`config.mk`:
```
export PLATFORM = asap7
export DESIGN_NAME = bath_mode_ctrl
export DESIGN_NICKNAME = d
export VERILOG_FILES = /design/src/rtl/bath_mode_ctrl.sv
export SDC_FILE = /design/constraint.sdc
export NUM_CORES = 1
export LEC_CHECK = 0
export ABC_AREA = 1
export BUFFER_PORTS_ARGS = -buffer_cell BUFx4_ASAP7_75t_R
export CAP_MARGIN = 20
export CORE_ASPECT_RATIO = 1.2
export CORE_UTILIZATION = 50
export CORNER = BC
export DETAILED_ROUTE_END_ITERATION = 8
export GPL_ROUTABILITY_DRIVEN = 1
export PLACE_DENSITY = 0.74
export SLEW_MARGIN = 5
export SYNTH_ARGS = -nofsm -noshare
export SYNTH_HDL_FRONTEND = slang
export SYNTH_SLANG_ARGS = --single-unit
export TNS_END_PERCENT = 1
```
`constraint.sdc`:
```
# times in ps, capacitances in fF
create_clock -name clk_1kHz -period 220 [get_ports clk_1kHz]
set_input_delay 11 -clock clk_1kHz [delete_from_list [all_inputs] [get_ports clk_1kHz]]
set_output_delay 11 -clock clk_1kHz [all_outputs]
set_load 2 [all_outputs]
```
`src/rtl/bath_mode_ctrl.sv`:
```
// Bath heater power-up and N-mode one-hot controller on the 1 kHz tick.
// Handles warm-up lockout, per-mode cool-down, auto-off run timeout and cool-down abort.
module bath_mode_ctrl #(
  parameter int                         N_MODES     = 4,
  parameter int                         DLY_W       = 16,
  parameter logic [N_MODES*DLY_W-1:0]   OFF_DLY     = {16'd0, 16'd4000, 16'd2000, 16'd0},
  parameter int                         WARMUP_MS   = 2000,
  parameter int                         AUTO_W      = 22,
  parameter int                         AUTO_OFF_MS = 0
) (
  input  logic               clk_1kHz,
  input  logic               rst,
  input  logic               main_sw,
  input  logic [N_MODES-1:0] btn_pulse,
  output logic [1:0]         on_st,
  output logic [N_MODES-1:0] mode,
  output logic               cooling,
  output logic [DLY_W-1:0]   remain_ms,
  output logic [AUTO_W-1:0]  run_ms
);

  localparam int                 WARM_W    = (WARMUP_MS > 1) ? $clog2(WARMUP_MS) : 1;
  localparam logic [WARM_W-1:0]  WARM_LAST = WARM_W'(WARMUP_MS - 1);
  localparam logic [AUTO_W-1:0]  AUTO_LAST = AUTO_W'(AUTO_OFF_MS - 1);

  typedef enum logic [1:0] {P_OFF = 2'b00, P_WARM = 2'b01, P_READY = 2'b10} pwr_e;
  typedef enum logic [1:0] {M_IDLE, M_RUN, M_COOL} mst_e;

  pwr_e               pwr_q,    pwr_d;
  mst_e               mst_q,    mst_d;
  logic [WARM_W-1:0]  warm_q,   warm_d;
  logic [N_MODES-1:0] mode_q,   mode_d;
  logic               cool_q,   cool_d;
  logic [DLY_W-1:0]   remain_q, remain_d;
  logic [AUTO_W-1:0]  run_q,    run_d;

  // Cool-down delay of the active mode: mask each slice by its one-hot bit, then OR.
  logic [N_MODES-1:0][DLY_W-1:0] dly_mask;
  logic [DLY_W-1:0]              cur_dly;

  for (genvar g = 0; g < N_MODES; g++) begin : g_dly
    assign dly_mask[g] = mode_q[g] ? OFF_DLY[g*DLY_W +: DLY_W] : '0;
  end

  always_comb begin
    cur_dly = '0;
    for (int i = 0; i < N_MODES; i++) cur_dly = cur_dly | dly_mask[i];
  end

  logic btn_ok, btn_other, btn_same, auto_hit;
  logic [AUTO_W-1:0] run_inc;

  assign btn_ok    = (btn_pulse != '0) && ((btn_pulse & (btn_pulse - N_MODES'(1))) == '0);
  assign btn_other = btn_ok && (btn_pulse != mode_q);
  assign btn_same  = btn_ok && (btn_pulse == mode_q);
  assign auto_hit  = (AUTO_OFF_MS != 0) && (run_q == AUTO_LAST);
  assign run_inc   = (&run_q) ? run_q : run_q + AUTO_W'(1);

  always_comb begin
    pwr_d    = pwr_q;
    mst_d    = mst_q;
    warm_d   = warm_q;
    mode_d   = mode_q;
    cool_d   = cool_q;
    remain_d = remain_q;
    run_d    = run_q;
    if (!main_sw) begin
      pwr_d    = P_OFF;
      mst_d    = M_IDLE;
      warm_d   = '0;
      mode_d   = '0;
      cool_d   = 1'b0;
      remain_d = '0;
      run_d    = '0;
    end else begin
      case (pwr_q)
        P_OFF: begin
          pwr_d  = P_WARM;
          warm_d = '0;
        end
        P_WARM: begin
          if (warm_q == WARM_LAST) pwr_d = P_READY;
          else                     warm_d = warm_q + WARM_W'(1);
        end
        P_READY: begin
          case (mst_q)
            M_IDLE: begin
              if (btn_ok) begin
                mst_d  = M_RUN;
                mode_d = btn_pulse;
                run_d  = '0;
              end
            end
            M_RUN: begin
              // A valid button outranks the auto-off timeout on the same edge.
              if (btn_other) begin
                mode_d = btn_pulse;
                run_d  = '0;
              end else if (btn_same || auto_hit) begin
                run_d = '0;
                if (cur_dly == '0) begin
                  mst_d  = M_IDLE;
                  mode_d = '0;
                end else begin
                  mst_d    = M_COOL;
                  cool_d   = 1'b1;
                  remain_d = cur_dly;
                end
              end else begin
                run_d = run_inc;
              end
            end
            M_COOL: begin
              if (btn_other) begin
                mst_d    = M_RUN;
                mode_d   = btn_pulse;
                cool_d   = 1'b0;
                remain_d = '0;
                run_d    = '0;
              end else if (remain_q <= DLY_W'(1)) begin
                mst_d    = M_IDLE;
                mode_d   = '0;
                cool_d   = 1'b0;
                remain_d = '0;
              end else begin
                remain_d = remain_q - DLY_W'(1);
              end
            end
            default: mst_d = M_IDLE;
          endcase
        end
        default: pwr_d = P_OFF;
      endcase
    end
  end

  always_ff @(posedge clk_1kHz or posedge rst) begin
    if (rst) begin
      pwr_q    <= P_OFF;
      mst_q    <= M_IDLE;
      warm_q   <= '0;
      mode_q   <= '0;
      cool_q   <= 1'b0;
      remain_q <= '0;
      run_q    <= '0;
    end else begin
      pwr_q    <= pwr_d;
      mst_q    <= mst_d;
      warm_q   <= warm_d;
      mode_q   <= mode_d;
      cool_q   <= cool_d;
      remain_q <= remain_d;
      run_q    <= run_d;
    end
  end

  assign on_st     = pwr_q;
  assign mode      = mode_q;
  assign cooling   = cool_q;
  assign remain_ms = remain_q;
  assign run_ms    = run_q;

endmodule

```
# Word level (Yosys, flattened, before mapping)
# Index checks and enable logic that the tools add are counted.
# W data, S select, Z words.
[word_totals]
register_bits = 58
latch_bits = 0
ramBits = 0
mem_bits_ro = 0
in_bits = 7
output_inout_bits = 45
wordCells = 103
mem_count = 0
[op_classes]
add_sub_neg = 4
n_mul = 0
n_div = 0
order_cmp = 1
n_eq_ne = 23
shifts = 0
mux = 50
bitwise = 2
reduce_logical = 16
[ops]
columns = ["op", "count"]
rows = [
  ["$mux W22", 7],
  ["$mux W16", 7],
  ["$pmux W22 S3", 1],
  ["$mux W11", 3],
  ["$mux W4", 8],
  ["$pmux W16 S2", 1],
  ["$add A22 B1 Y22 const B", 1],
  ["$pmux W11 S2", 1],
  ["$reduce_and A22 Y1", 1],
  ["$ne A3 B3 Y1 const B", 7],
  ["$mux W2", 10],
  ["$le A16 B1 Y1 const B", 1],
  ["$logic_not A16 Y1", 1],
  ["$sub A16 B1 Y16 const B", 1],
  ["$reduce_and A5 Y1", 3],
  ["$mux W12", 1],
  ["$ne A4 B4 Y1 const B", 3],
  ["$or A11 B12 Y12", 1],
  ["$pmux W2 S3", 2],
  ["$pmux W4 S3", 1],
  ["$reduce_and A6 Y1", 2],
  ["$add A11 B1 Y11 const B", 1],
  ["$eq A11 B11 Y1 const B", 1],
  ["$mux W1", 7],
  ["other kinds (17)", 24],
]

# Depth between registers and ports, before layout
# Gate-level depths: netlist of run 1.
[logic_depth]
ltp_word = 10
ltp_mapped = 11
mapped_depth_nobuf = 10

# Worst setup path after synthesis of run 1
# OpenSTA, ideal clock, no wires.
[synth_timing]
path_kind = "flip-flop to flip-flop"
start = "reg run_q[0] (netlist: run_ms[0])"
end = "reg run_q[17] (netlist: run_ms[17])"
setup_ps = 15.0
t_arrival_ps = 216.2
required_ps = 205.0
path_slack_ps = -11.2
path_stages_with_launch = 12
path_buffers = 1
period_less_slack_ps = 231.2
cell_sequence = "DFFASRHQNx1 NOR2x2 NAND2x2 NOR2x2 NAND2x2 NOR2x2 NAND2x2 OAI21x1 AOI21x1 BUFx6f NAND2x1 NAND2x1"
[synth_between]
elab_chain_cells = 7
elab_cells_between_ends = 10
classes_between = "1 x add/sub; 1 x eq/ne; 6 x mux; 2 x reduce/logical"
[synth_lines]
columns = ["element", "line", "source"]
rows = [
  ["start: declaration", "35", "logic [AUTO_W-1:0] run_q, run_d;"],
  ["start signal: assignment", "153", "run_q <= run_d;"],
  ["$add A22 B1 Y22", "57", "assign run_inc = (&run_q) ? run_q : run_q + AUTO_W'(1);"],
  ["$mux W22", "57", ""],
  ["$mux W22", "99", "end else if (btn_same || auto_hit) begin"],
  ["$mux W22", "96", "if (btn_other) begin"],
  ["$pmux W22 S3", "86", "case (mst_q)"],
  ["$mux W22", "76", "case (pwr_q)"],
  ["$mux W22", "67", "if (!main_sw) begin"],
]
# Parallel ways exist; a longest one is shown, timed or not. The select of a mux whose other input is x is not followed.
# A chain may end at the register's enable or synchronous reset.

# Worst setup path in the final report of run 1
[layout_timing]
start = "reg run_q[1] (netlist: run_ms[1])"
end = "reg run_q[16] (netlist: run_ms[16])"
# Same word-level chain as after synthesis.

==> results.py, run 1 <==
metrics = {
    "outcome": {
        "outcome": "finished clean",
    },
    "global_route": {
        "grt_first_pass_wirelength_mm": 2.03,
        "grt_pass1_vias": 4522,
        "grt_overflow_total": 0,
        "grt_usage_pct": 8.65,
        "grt_max_degree": 59,
    },
    "sta": {
        "grt_setup_unrepaired": "yes",
        "finalCritPeriodShare_pct": 98.0,
        "setup_ws_ps": 4.46,
        "hold_violations": 0,
        "setup_violations": 0,
        "min_period_ps": 216,
        "worst_pin_slew_ps": 153,
        "finalClockSkew_ps": 2.74,
        "drv_slew": 0,
        "relSlewSlack_pct": 52.2,
        "fmax_mhz": 4640,
        "hold_ws_ps": 4.77,
        "setup_tns_ps": 0,
    },
    "detailed_routing": {
        "wl_per_cell_um": 1.55,
        "vias": 4675,
        "wl_m3_um": 665,
        "antenna_left": 0,
        "drc": 0,
        "dr_wl_m4_um": 94,
        "avgViaCountPerCell": 6.02,
        "dr.pass1.iters": 4,
        "first_iter_violations": 60,
        "route.layer.m2.wl_um": 414,
        "wirelength_mm": 1.20,
    },
    "placement": {
        "dp_hpwl_um": 929,
        "dp_slack_ps": 2.91,
        "io_buffers": 51,
        "place_congestion": 0.534,
    },
    "floorplan": {
        "dieWidth_um": 12.3,
        "start_util_pct": 51.2,
        "die_area_um2": 178,
        "die_h_um": 14.4,
        "core.rowCount": 45,
        "core_um2": 125,
        "io_pins": 52,
    },
    "pwr": {
        "p_leak_uw": 0.0459,
        "power_density_nw_per_um2": 19700,
        "total_power_uw": 1570,
        "vdd_ir_drop_max_mv": 5.17,
    },
    "flow_run": {
        "drv_cap": 0,
    },
    "worst_setup_path": {
        "cp_slowest_cell": "DFFASRHQNx1",
        "crit_path_end_kind": "register",
        "slowest_delay_ps": 48,
        "setup.worst_path.start_class": "register",
        "cp_max_fo": 7,
        "critPathBufInv": 2,
        "critPathArrivalTime_ps": 247,
        "cp_top_family": "simple AND/OR/NAND/NOR gates",
        "crit_type": "register to register",
        "worstPathRequired_ps": 251,
        "path_cells": "NOR2x2, NAND2x2, NOR2x2, NAND2x2, NOR2x2, BUFx3, INVx1, OA21x2, AND2x2, NAND2x2, NAND2x1",
    },
    "yosys": {
        "synth_compound_area_share_pct": 14.3,
        "yosysWarnings": 1,
        "ys_ff_latch": 58,
        "synth_xor_area_share_pct": 4.50,
        "syn_inst": 521,
        "synth_comb_area_leader": "simple AND/OR/NAND/NOR gates",
        "yosysUniqueCellTypes": 27,
        "syn_area_per_cell_um2": 0.123,
        "synthAdderAreaFrac_pct": 0,
        "synth_simple_gate_area_share_pct": 39.6,
        "synth.cell_area_um2": 64.2,
        "synth_seq_area_share_pct": 34.3,
    },
    "finish": {
        "most-common-layout-cells": "NAND2x1 (123), INVx1 (73), BUFx4 (60), NOR2x1 (59)",
        "fillCellCount": 703,
        "n_antenna_cell": 0,
        "final_nets": 691,
        "area_growth_syn_to_layout_pct": 24.6,
        "layout_commonest_cell": "NAND2x1",
        "drive_gt1_share_pct": 27.4,
        "finish.utilization_pct": 63.8,
    },
    "min_path": {
        "hp-class": "primary input to register",
    },
    "clock_network": {
        "clockRootBuffer": "BUFx4",
        "clk_pin_slew_worst_paths_ps": 15,
        "insertion_delay_ps": 45,
        "cts.path.max_buffers": 2,
        "clock_sink_count": 58,
        "cts_tree": "built",
        "cts_inserted_buffers": 9,
        "htree_levels": 3,
    },
}
## final cells by class
| type | count | area (um^2) | share of cell area (%) |
|---|---|---|---|
| Clock buffer | 13 | 1.41 | 1.77 |
| Inverter | 81 | 3.66 | 4.58 |
| Multi-Input combinational cell | 372 | 37.5 | 46.9 |
| Sequential cell | 58 | 22.0 | 27.5 |
| Tap cell | 90 | 2.62 | 3.28 |
| Tie cell | 58 | 2.54 | 3.17 |
| Timing Repair Buffer | 104 | 10.2 | 12.8 |
## metrics by stage
step / cells / area, um^2
CTS: 763 / 78.7
global placement: 748 / 77.1
detailed placement: 748 / 77.1
global route: 776 / 79.9
floorplan: 578 / 66.7
finish: 776 / 79.9
## worst paths after layout
check / startpoint / to / slack [ps] / depth (start not counted)
setup reg to reg: run_ms[1] / run_ms[16] / 4 / 11
min in group asynchronous: rst / warm_q[1] / 5 / 3
setup / recovery: run_ms[1] / run_ms[16] / 4 / 11
hold / removal: btn_pulse[1] / mode[1] / 5 / 5
max in group asynchronous: rst / run_ms[4] / 176 / 3
hold reg to reg: warm_q[3] / warm_q[3] / 48 / 2
## per-layer routing
layer	track usage [%]	up-vias	part of all wire (%)
M1	-	1879	-
M7	0	-	0
M2	17.8	2548	34
M4	2.49	30	7.8
M6	0	0	0
M3	19.2	218	55
M5	2.26	0	2.2
## timing repair
| action | in CTS | in global routing |
|---|---|---|
| endpoints found under the setup margin | 1 | 29 |
| gates resized for setup | 0 | 3 |
| hold buffers | 2 | 0 |
| pin swaps | 1 | 6 |
| hold endpoints to repair | 2 | 0 |
| gates cloned | 0 | 0 |
| setup buffers | 0 | 13 |
## state kept, by name, summed over array words and instances, names as in the netlist
register and flops:
on_st 2, mst_q 2, warm_q 11, mode 4, remain_ms 16, run_ms 22
cooling 1
## synth_stat cells
library cell | count | area, um^2
NOR2x1 | 60 | 5.25
BUFx3 | 3 | 0.262
OR2x2 | 1 | 0.0875
XNOR2x2 | 5 | 0.802
INVx1 | 74 | 3.24
AND2x2 | 21 | 1.84
NAND3x1 | 9 | 1.44
NOR2x2 | 5 | 0.729
NOR3x1 | 4 | 0.642
XOR2x2 | 13 | 2.08
AND4x1 | 1 | 0.102
TIEHIx1 | 1 | 0.0437
DFFASRHQNx1 | 58 | 22.0
AND3x1 | 34 | 2.97
NAND2x2 | 8 | 1.17
OR2x4 | 1 | 0.117
AOI21x1 | 25 | 2.92
OR4x1 | 2 | 0.204
AO21x1 | 20 | 1.75
BUFx2 | 1 | 0.0729
NAND2x1 | 123 | 10.8
AOI211x1 | 1 | 0.175
OR3x1 | 1 | 0.0875
INVx2 | 7 | 0.408
OAI21x1 | 30 | 3.50
BUFx6f | 5 | 0.729
OA21x2 | 8 | 0.816
## report_power, final
group	switching [uW]	total, uW	leakage, uW	internal, uW
logic	487	886	0.0388	399
registers	54.8	400	0.00602	345
clock network	138	287	0.00108	149
total	680	1570	0.0459	894
## worst register-to-register path, delay by kind of cell, from the launching register on
kind | cells | stage delay, ps
AOI/OAI and AO/OA | 1 | 19
buffers and inverters | 2 | 35
DFF | 1 | 48
and+or+nand+nor | 8 | 100
## cell families after synthesis
family	count (synthesis)
AOI/OAI and AO/OA	84
and+or+nand+nor	270
xor gates and xnor gates	18
DFF	58
other	1
buffers and inverters	90
(Power assumes the default switching activity.)
==> inputs of run 2 (changes only) <==
--- a/config.mk
+++ b/config.mk
@@ -13,6 +13,7 @@
 export CORNER = BC
 export DETAILED_ROUTE_END_ITERATION = 8
 export GPL_ROUTABILITY_DRIVEN = 1
+export GPL_TIMING_DRIVEN = 0
 export PLACE_DENSITY = 0.74
 export SLEW_MARGIN = 5
 export SYNTH_ARGS = -nofsm -noshare
==> results.py, run 2 (synthesis results as in run 1) <==
metrics = {
    "worst_setup_path": {
        "setup.worst_path.start_class": "register",
        "crit_path_frequent_cell": "NAND2x1",
        "cp_max_fo": 5,
        "rr_startpoint": "remain_ms[1]",
        "critPathArrivalTime_ps": 253,
        "rrSetupSlack_ps": -2,
        "cp_slowest_cell": "DFFASRHQNx1",
        "rr_worst_depth": 8,
        "crit_type": "register to register",
        "crit_path_end_kind": "register",
        "path_cells": "NAND2x1, NOR2x1, NAND3x1, NOR3x1, NAND2x1, XOR2x2, NAND2x1, OAI21x1",
        "worstPathRequired_ps": 252,
        "regToRegEndpoint": "remain_ms[15]",
        "slowest_delay_ps": 55,
    },
    "floorplan": {
        "core_um2": 125,
        "die_h_um": 14.4,
        "die_area_um2": 178,
        "core.rowCount": 45,
        "io_pins": 52,
        "dieWidth_um": 12.3,
        "start_util_pct": 51.2,
    },
    "min_path": {
        "holdPathEnd": "on_st[1]",
        "hp-start": "main_sw",
        "min_delay_path_depth": 3,
        "hp-class": "primary input to register",
    },
    "placement": {
        "placedCellCount": 720,
        "dp_slack_ps": -32.4,
        "io_buffers": 51,
        "dp_hpwl_um": 911,
        "place_congestion": 0.523,
    },
    "clock_network": {
        "cts_inserted_buffers": 9,
        "htree_levels": 3,
        "cts_tree": "built",
        "clk_pin_slew_worst_paths_ps": 14,
        "insertion_delay_ps": 45,
        "clockRootBuffer": "BUFx4",
        "cts.path.max_buffers": 2,
        "clock_sink_count": 58,
    },
    "sta": {
        "fmax_mhz": 4510,
        "min_period_ps": 222,
        "relSlewSlack_pct": 72.9,
        "drv_slew": 0,
        "hold_violations": 0,
        "setup_tns_ps": -6.68,
        "worst_pin_slew_ps": 86.7,
        "finalCritPeriodShare_pct": 101,
        "grt_setup_unrepaired": "yes",
        "hold_ws_ps": 2.87,
        "setup_violations": 6,
        "finalClockSkew_ps": 2.59,
        "setup_ws_ps": -1.86,
    },
    "detailed_routing": {
        "antenna_left": 0,
        "wl_per_cell_um": 1.58,
        "drc": 0,
        "wirelength_mm": 1.20,
        "first_iter_violations": 56,
        "route.layer.m2.wl_um": 429,
        "dr.pass1.iters": 3,
        "dr_wl_m4_um": 83,
        "avgViaCountPerCell": 6.07,
        "wl_m3_um": 658,
        "vias": 4623,
    },
    "outcome": {
        "outcome": "finished, violations left",
        "violations": "negative setup slack",
    },
    "finish": {
        "fillCellCount": 706,
        "most-common-layout-cells": "NAND2x1 (118), INVx1 (70), BUFx4 (60)",
        "drive_gt1_share_pct": 27.3,
        "stdcell_count": 761,
        "largest_reg_flops": 22,
        "area_growth_syn_to_layout_pct": 23.6,
        "multi_input_area_um2": 37.9,
        "finish.utilization_pct": 63.3,
        "register_area_um2": 22.0,
        "n_antenna_cell": 0,
        "final_nets": 675,
        "layout_commonest_cell": "NAND2x1",
    },
    "global_route": {
        "grt_usage_pct": 8.49,
        "grt_first_pass_wirelength_mm": 2.01,
        "grt_max_degree": 37,
        "m4_usage_pct": 2.31,
        "m2_usage_pct": 17.8,
        "grt_busiest_layer": "M3",
        "grt_overflow_total": 0,
        "m3_usage_pct": 18.6,
        "grt_pass1_vias": 4545,
    },
    "pwr": {
        "p_leak_uw": 0.0446,
        "vdd_ir_drop_max_mv": 5.83,
        "power_density_nw_per_um2": 19800,
    },
    "flow_run": {
        "drv_cap": 0,
    },
}
==> run 2: changes by cell type in the layout (fill, tap and decap cells not counted), sizes merged <==
cell,before,now
BUF,117,102
==> run 2: how the worst max path moves through the flow <==
stage / start / end / cells after the start
CTS: mode[0] / mst_q[0] / 11
global route: run_ms[1] / run_ms[21] / 11
finish: remain_ms[1] / remain_ms[15] / 8
detailed placement: run_ms[0] / run_ms[12] / 11
global placement: run_ms[0] / run_ms[12] / 11
floorplan: run_ms[0] / run_ms[17] / 11
==> run 2: cell type report <==
cell class                 count  area share (%)
multi-input combinational    372            47.7
sequential                    58            27.7
timing repair buffer          79            9.96
inverter                      81            4.72
tap                           90            3.31
tie                           58            3.20
clock buffer                  14            1.75
buffer                         9            1.64
==> run 2: metal layers <==
| layer | vias up | share of wire, % |
|---|---|---|
| M7 | - | 0 |
| M3 | 197 | 55 |
| M6 | 0 | 0 |
| M2 | 2545 | 36 |
| M4 | 33 | 6.9 |
| M5 | 0 | 2.3 |
| M1 | 1848 | - |
==> run 2: critical path: cells and delay by family, from the launching register on <==
| family | cells | cell delay, ps |
|---|---|---|
| DFF | 1 | 55 |
| AOI/OAI and AO/OA | 1 | 9 |
| xor gates and xnor gates | 1 | 26 |
| and+or+nand+nor | 6 | 116 |
==> run 2: power by group <==
| part | switching [uW] | internal, uW |
|---|---|---|
| clock network | 140 | 141 |
| registers | 57.6 | 345 |
| logic | 490 | 398 |
==> run 2: repair_timing <==
| item | in CTS | in global routing |
|---|---|---|
| hold buffers | 3 | 0 |
| cloned | 0 | 2 |
| endpoints found under the hold margin | 23 | 0 |
| gates resized for setup | 9 | 14 |
| pin swaps | 8 | 8 |
| setup buffers | 15 | 7 |
| endpoints found under the setup margin | 41 | 41 |
==> run 2: per-stage QoR <==
stage | cell area, um^2 | total power, uW
floorplan | 66.7 | 1070
global placement | 74.5 | 1220
detailed placement | 74.8 | 1230
CTS | 78.0 | 1550
global route | 79.3 | 1630
finish | 79.3 | 1570
==> inputs of run 3 (changes only) <==
==> constraint.sdc (replaced) <==
# times in ps, capacitances in fF
create_clock -name clk_1kHz -period 220 [get_ports clk_1kHz]
set_input_delay 33 -clock clk_1kHz [delete_from_list [all_inputs] [get_ports clk_1kHz]]
set_output_delay 33 -clock clk_1kHz [all_outputs]
set_load 2 [all_outputs]
==> results.py, run 3 (synthesis results as in run 1) <==
metrics = {
    "global_route": {
        "grt_overflow_total": 0,
        "grt_usage_pct": 8.47,
        "grt_pass1_vias": 4533,
        "grt_max_degree": 37,
        "grt_first_pass_wirelength_mm": 2.00,
    },
    "clock_network": {
        "cts-hold-fix-buffers": 0,
        "cts_inserted_buffers": 9,
        "clock_sink_count": 58,
        "htree_levels": 3,
        "clk_pin_slew_worst_paths_ps": 15,
        "clockRootBuffer": "BUFx4",
        "cts_tree": "built",
        "cts.path.max_buffers": 2,
        "insertion_delay_ps": 45,
    },
    "finish": {
        "area_growth_syn_to_layout_pct": 23.3,
        "final_nets": 672,
        "stdcell_count": 758,
        "largest_reg_flops": 22,
        "n_antenna_cell": 0,
        "layout_commonest_cell": "NAND2x1",
        "stdcell_area_um2": 79.1,
        "most-common-layout-cells": "NAND2x1 (118), INVx1 (70), BUFx4 (60)",
        "drive_gt1_share_pct": 26.9,
    },
    "sta": {
        "relSlewSlack_pct": 73.4,
        "hold_ws_ps": 9.70,
        "finalClockSkew_ps": 2.59,
        "setup_violations": 6,
        "grt_setup_unrepaired": "yes",
        "setup_ws_ps": -1.61,
        "drv_slew": 0,
        "finalCritPeriodShare_pct": 101,
        "min_period_ps": 222,
        "fmax_mhz": 4510,
        "hold_violations": 0,
        "worst_pin_slew_ps": 85.0,
    },
    "detailed_routing": {
        "dr.pass1.iters": 3,
        "vias": 4578,
        "avgViaCountPerCell": 6.04,
        "wirelength_mm": 1.20,
        "wl_per_cell_um": 1.58,
        "antenna_left": 0,
        "first_iter_violations": 53,
        "drc": 0,
    },
    "worst_setup_path": {
        "critPathArrivalTime_ps": 253,
        "setup.worst_path.start_class": "register",
        "crit_type": "register to register",
        "cp_max_fo": 5,
        "worstPathRequired_ps": 251,
        "crit_path_end_kind": "register",
    },
    "flow_run": {
        "drv_cap": 0,
    },
    "floorplan": {
        "io_pins": 52,
        "die_h_um": 14.4,
        "die_area_um2": 178,
        "dieWidth_um": 12.3,
        "core_um2": 125,
        "core.rowCount": 45,
        "start_util_pct": 51.2,
    },
    "pwr": {
        "total_power_uw": 1570,
        "p_leak_uw": 0.0444,
        "vdd_ir_drop_max_mv": 5.85,
        "power_density_nw_per_um2": 19900,
    },
    "placement": {
        "dp_slack_ps": -32.4,
        "place_congestion": 0.523,
        "io_buffers": 51,
        "dpl-instance-area_um2": 74.8,
        "placedCellCount": 720,
        "dp_hpwl_um": 911,
    },
    "min_path": {
        "hp-class": "primary input to async pin",
    },
    "outcome": {
        "violations": "negative setup slack",
        "outcome": "finished, violations left",
    },
}
run 3: cell count changes in the layout (fill, tap and decap cells not counted), sizes merged:
cell,change
BUF,-3
run 3: power by group:
group | leakage [uW] | total, uW | switching, uW | internal (uW)
Sequential | 0.00602 | 403 | 57.9 | 345
Combinational | 0.0374 | 887 | 489 | 398
Clock | 0.00101 | 281 | 141 | 141
run 3: path summary, 6_finish.rpt:
path | from | to | slack [ps] | cells past startpoint
hold / removal | rst | warm_q[0] | 10 | 2
hold reg to reg | warm_q[3] | warm_q[3] | 49 | 2
min in group clk_1kHz | btn_pulse[3] | mode[3] | 19 | 4
max in group asynchronous | rst | remain_ms[4] | 151 | 3
setup / recovery | run_ms[5] | run_ms[21] | -2 | 11
setup reg to reg | run_ms[5] | run_ms[21] | -2 | 11
run 3: layout make-up:
cell class / count / area (um^2)
Sequential cell: 58 / 22.0
Buffer: 9 / 1.30
Tap cell: 90 / 2.62
Multi-Input combinational cell: 372 / 37.9
Timing Repair Buffer: 76 / 7.68
Fill cell: 706 / 46.2
Tie cell: 58 / 2.54
Inverter: 81 / 3.75
Clock buffer: 14 / 1.39
run 3: worst max-delay path, cell delays in order (launching register included):
cell	delay (ps)
DFFASRHQNx1	52
INVx2	14
NAND2x2	11
NOR2x2	13
NAND2x2	14
NOR2x2	12
NAND2x2	11
OAI21x1	9
AOI21x1	25
BUFx3	25
NAND2x1	9
NAND2x1	8
run 3: stage by stage:
stage | setup TNS [ps] | util [%]
finish | -5.63 | 63.1
global route | -153 | 63.1
CTS | -28.2 | 62.1
detailed placement | -821 | 59.7
global placement | -729 | 59.5
floorplan | -172 | -
run 3: per-layer routing:
layer	track usage [%]	routed length [um]	vias up
M6	0	0	0
M1	-	-	1842
M7	0	0	-
M4	2.29	80	33
M5	2.28	29	0
M2	17.8	429	2533
M3	18.5	655	170
run 3: repair_timing:
action,4_1_cts,5_1_grt
endpoints found under the setup margin,41,41
cloned,0,2
pin swaps,8,8
setup buffers,15,7
gates resized for setup,9,14
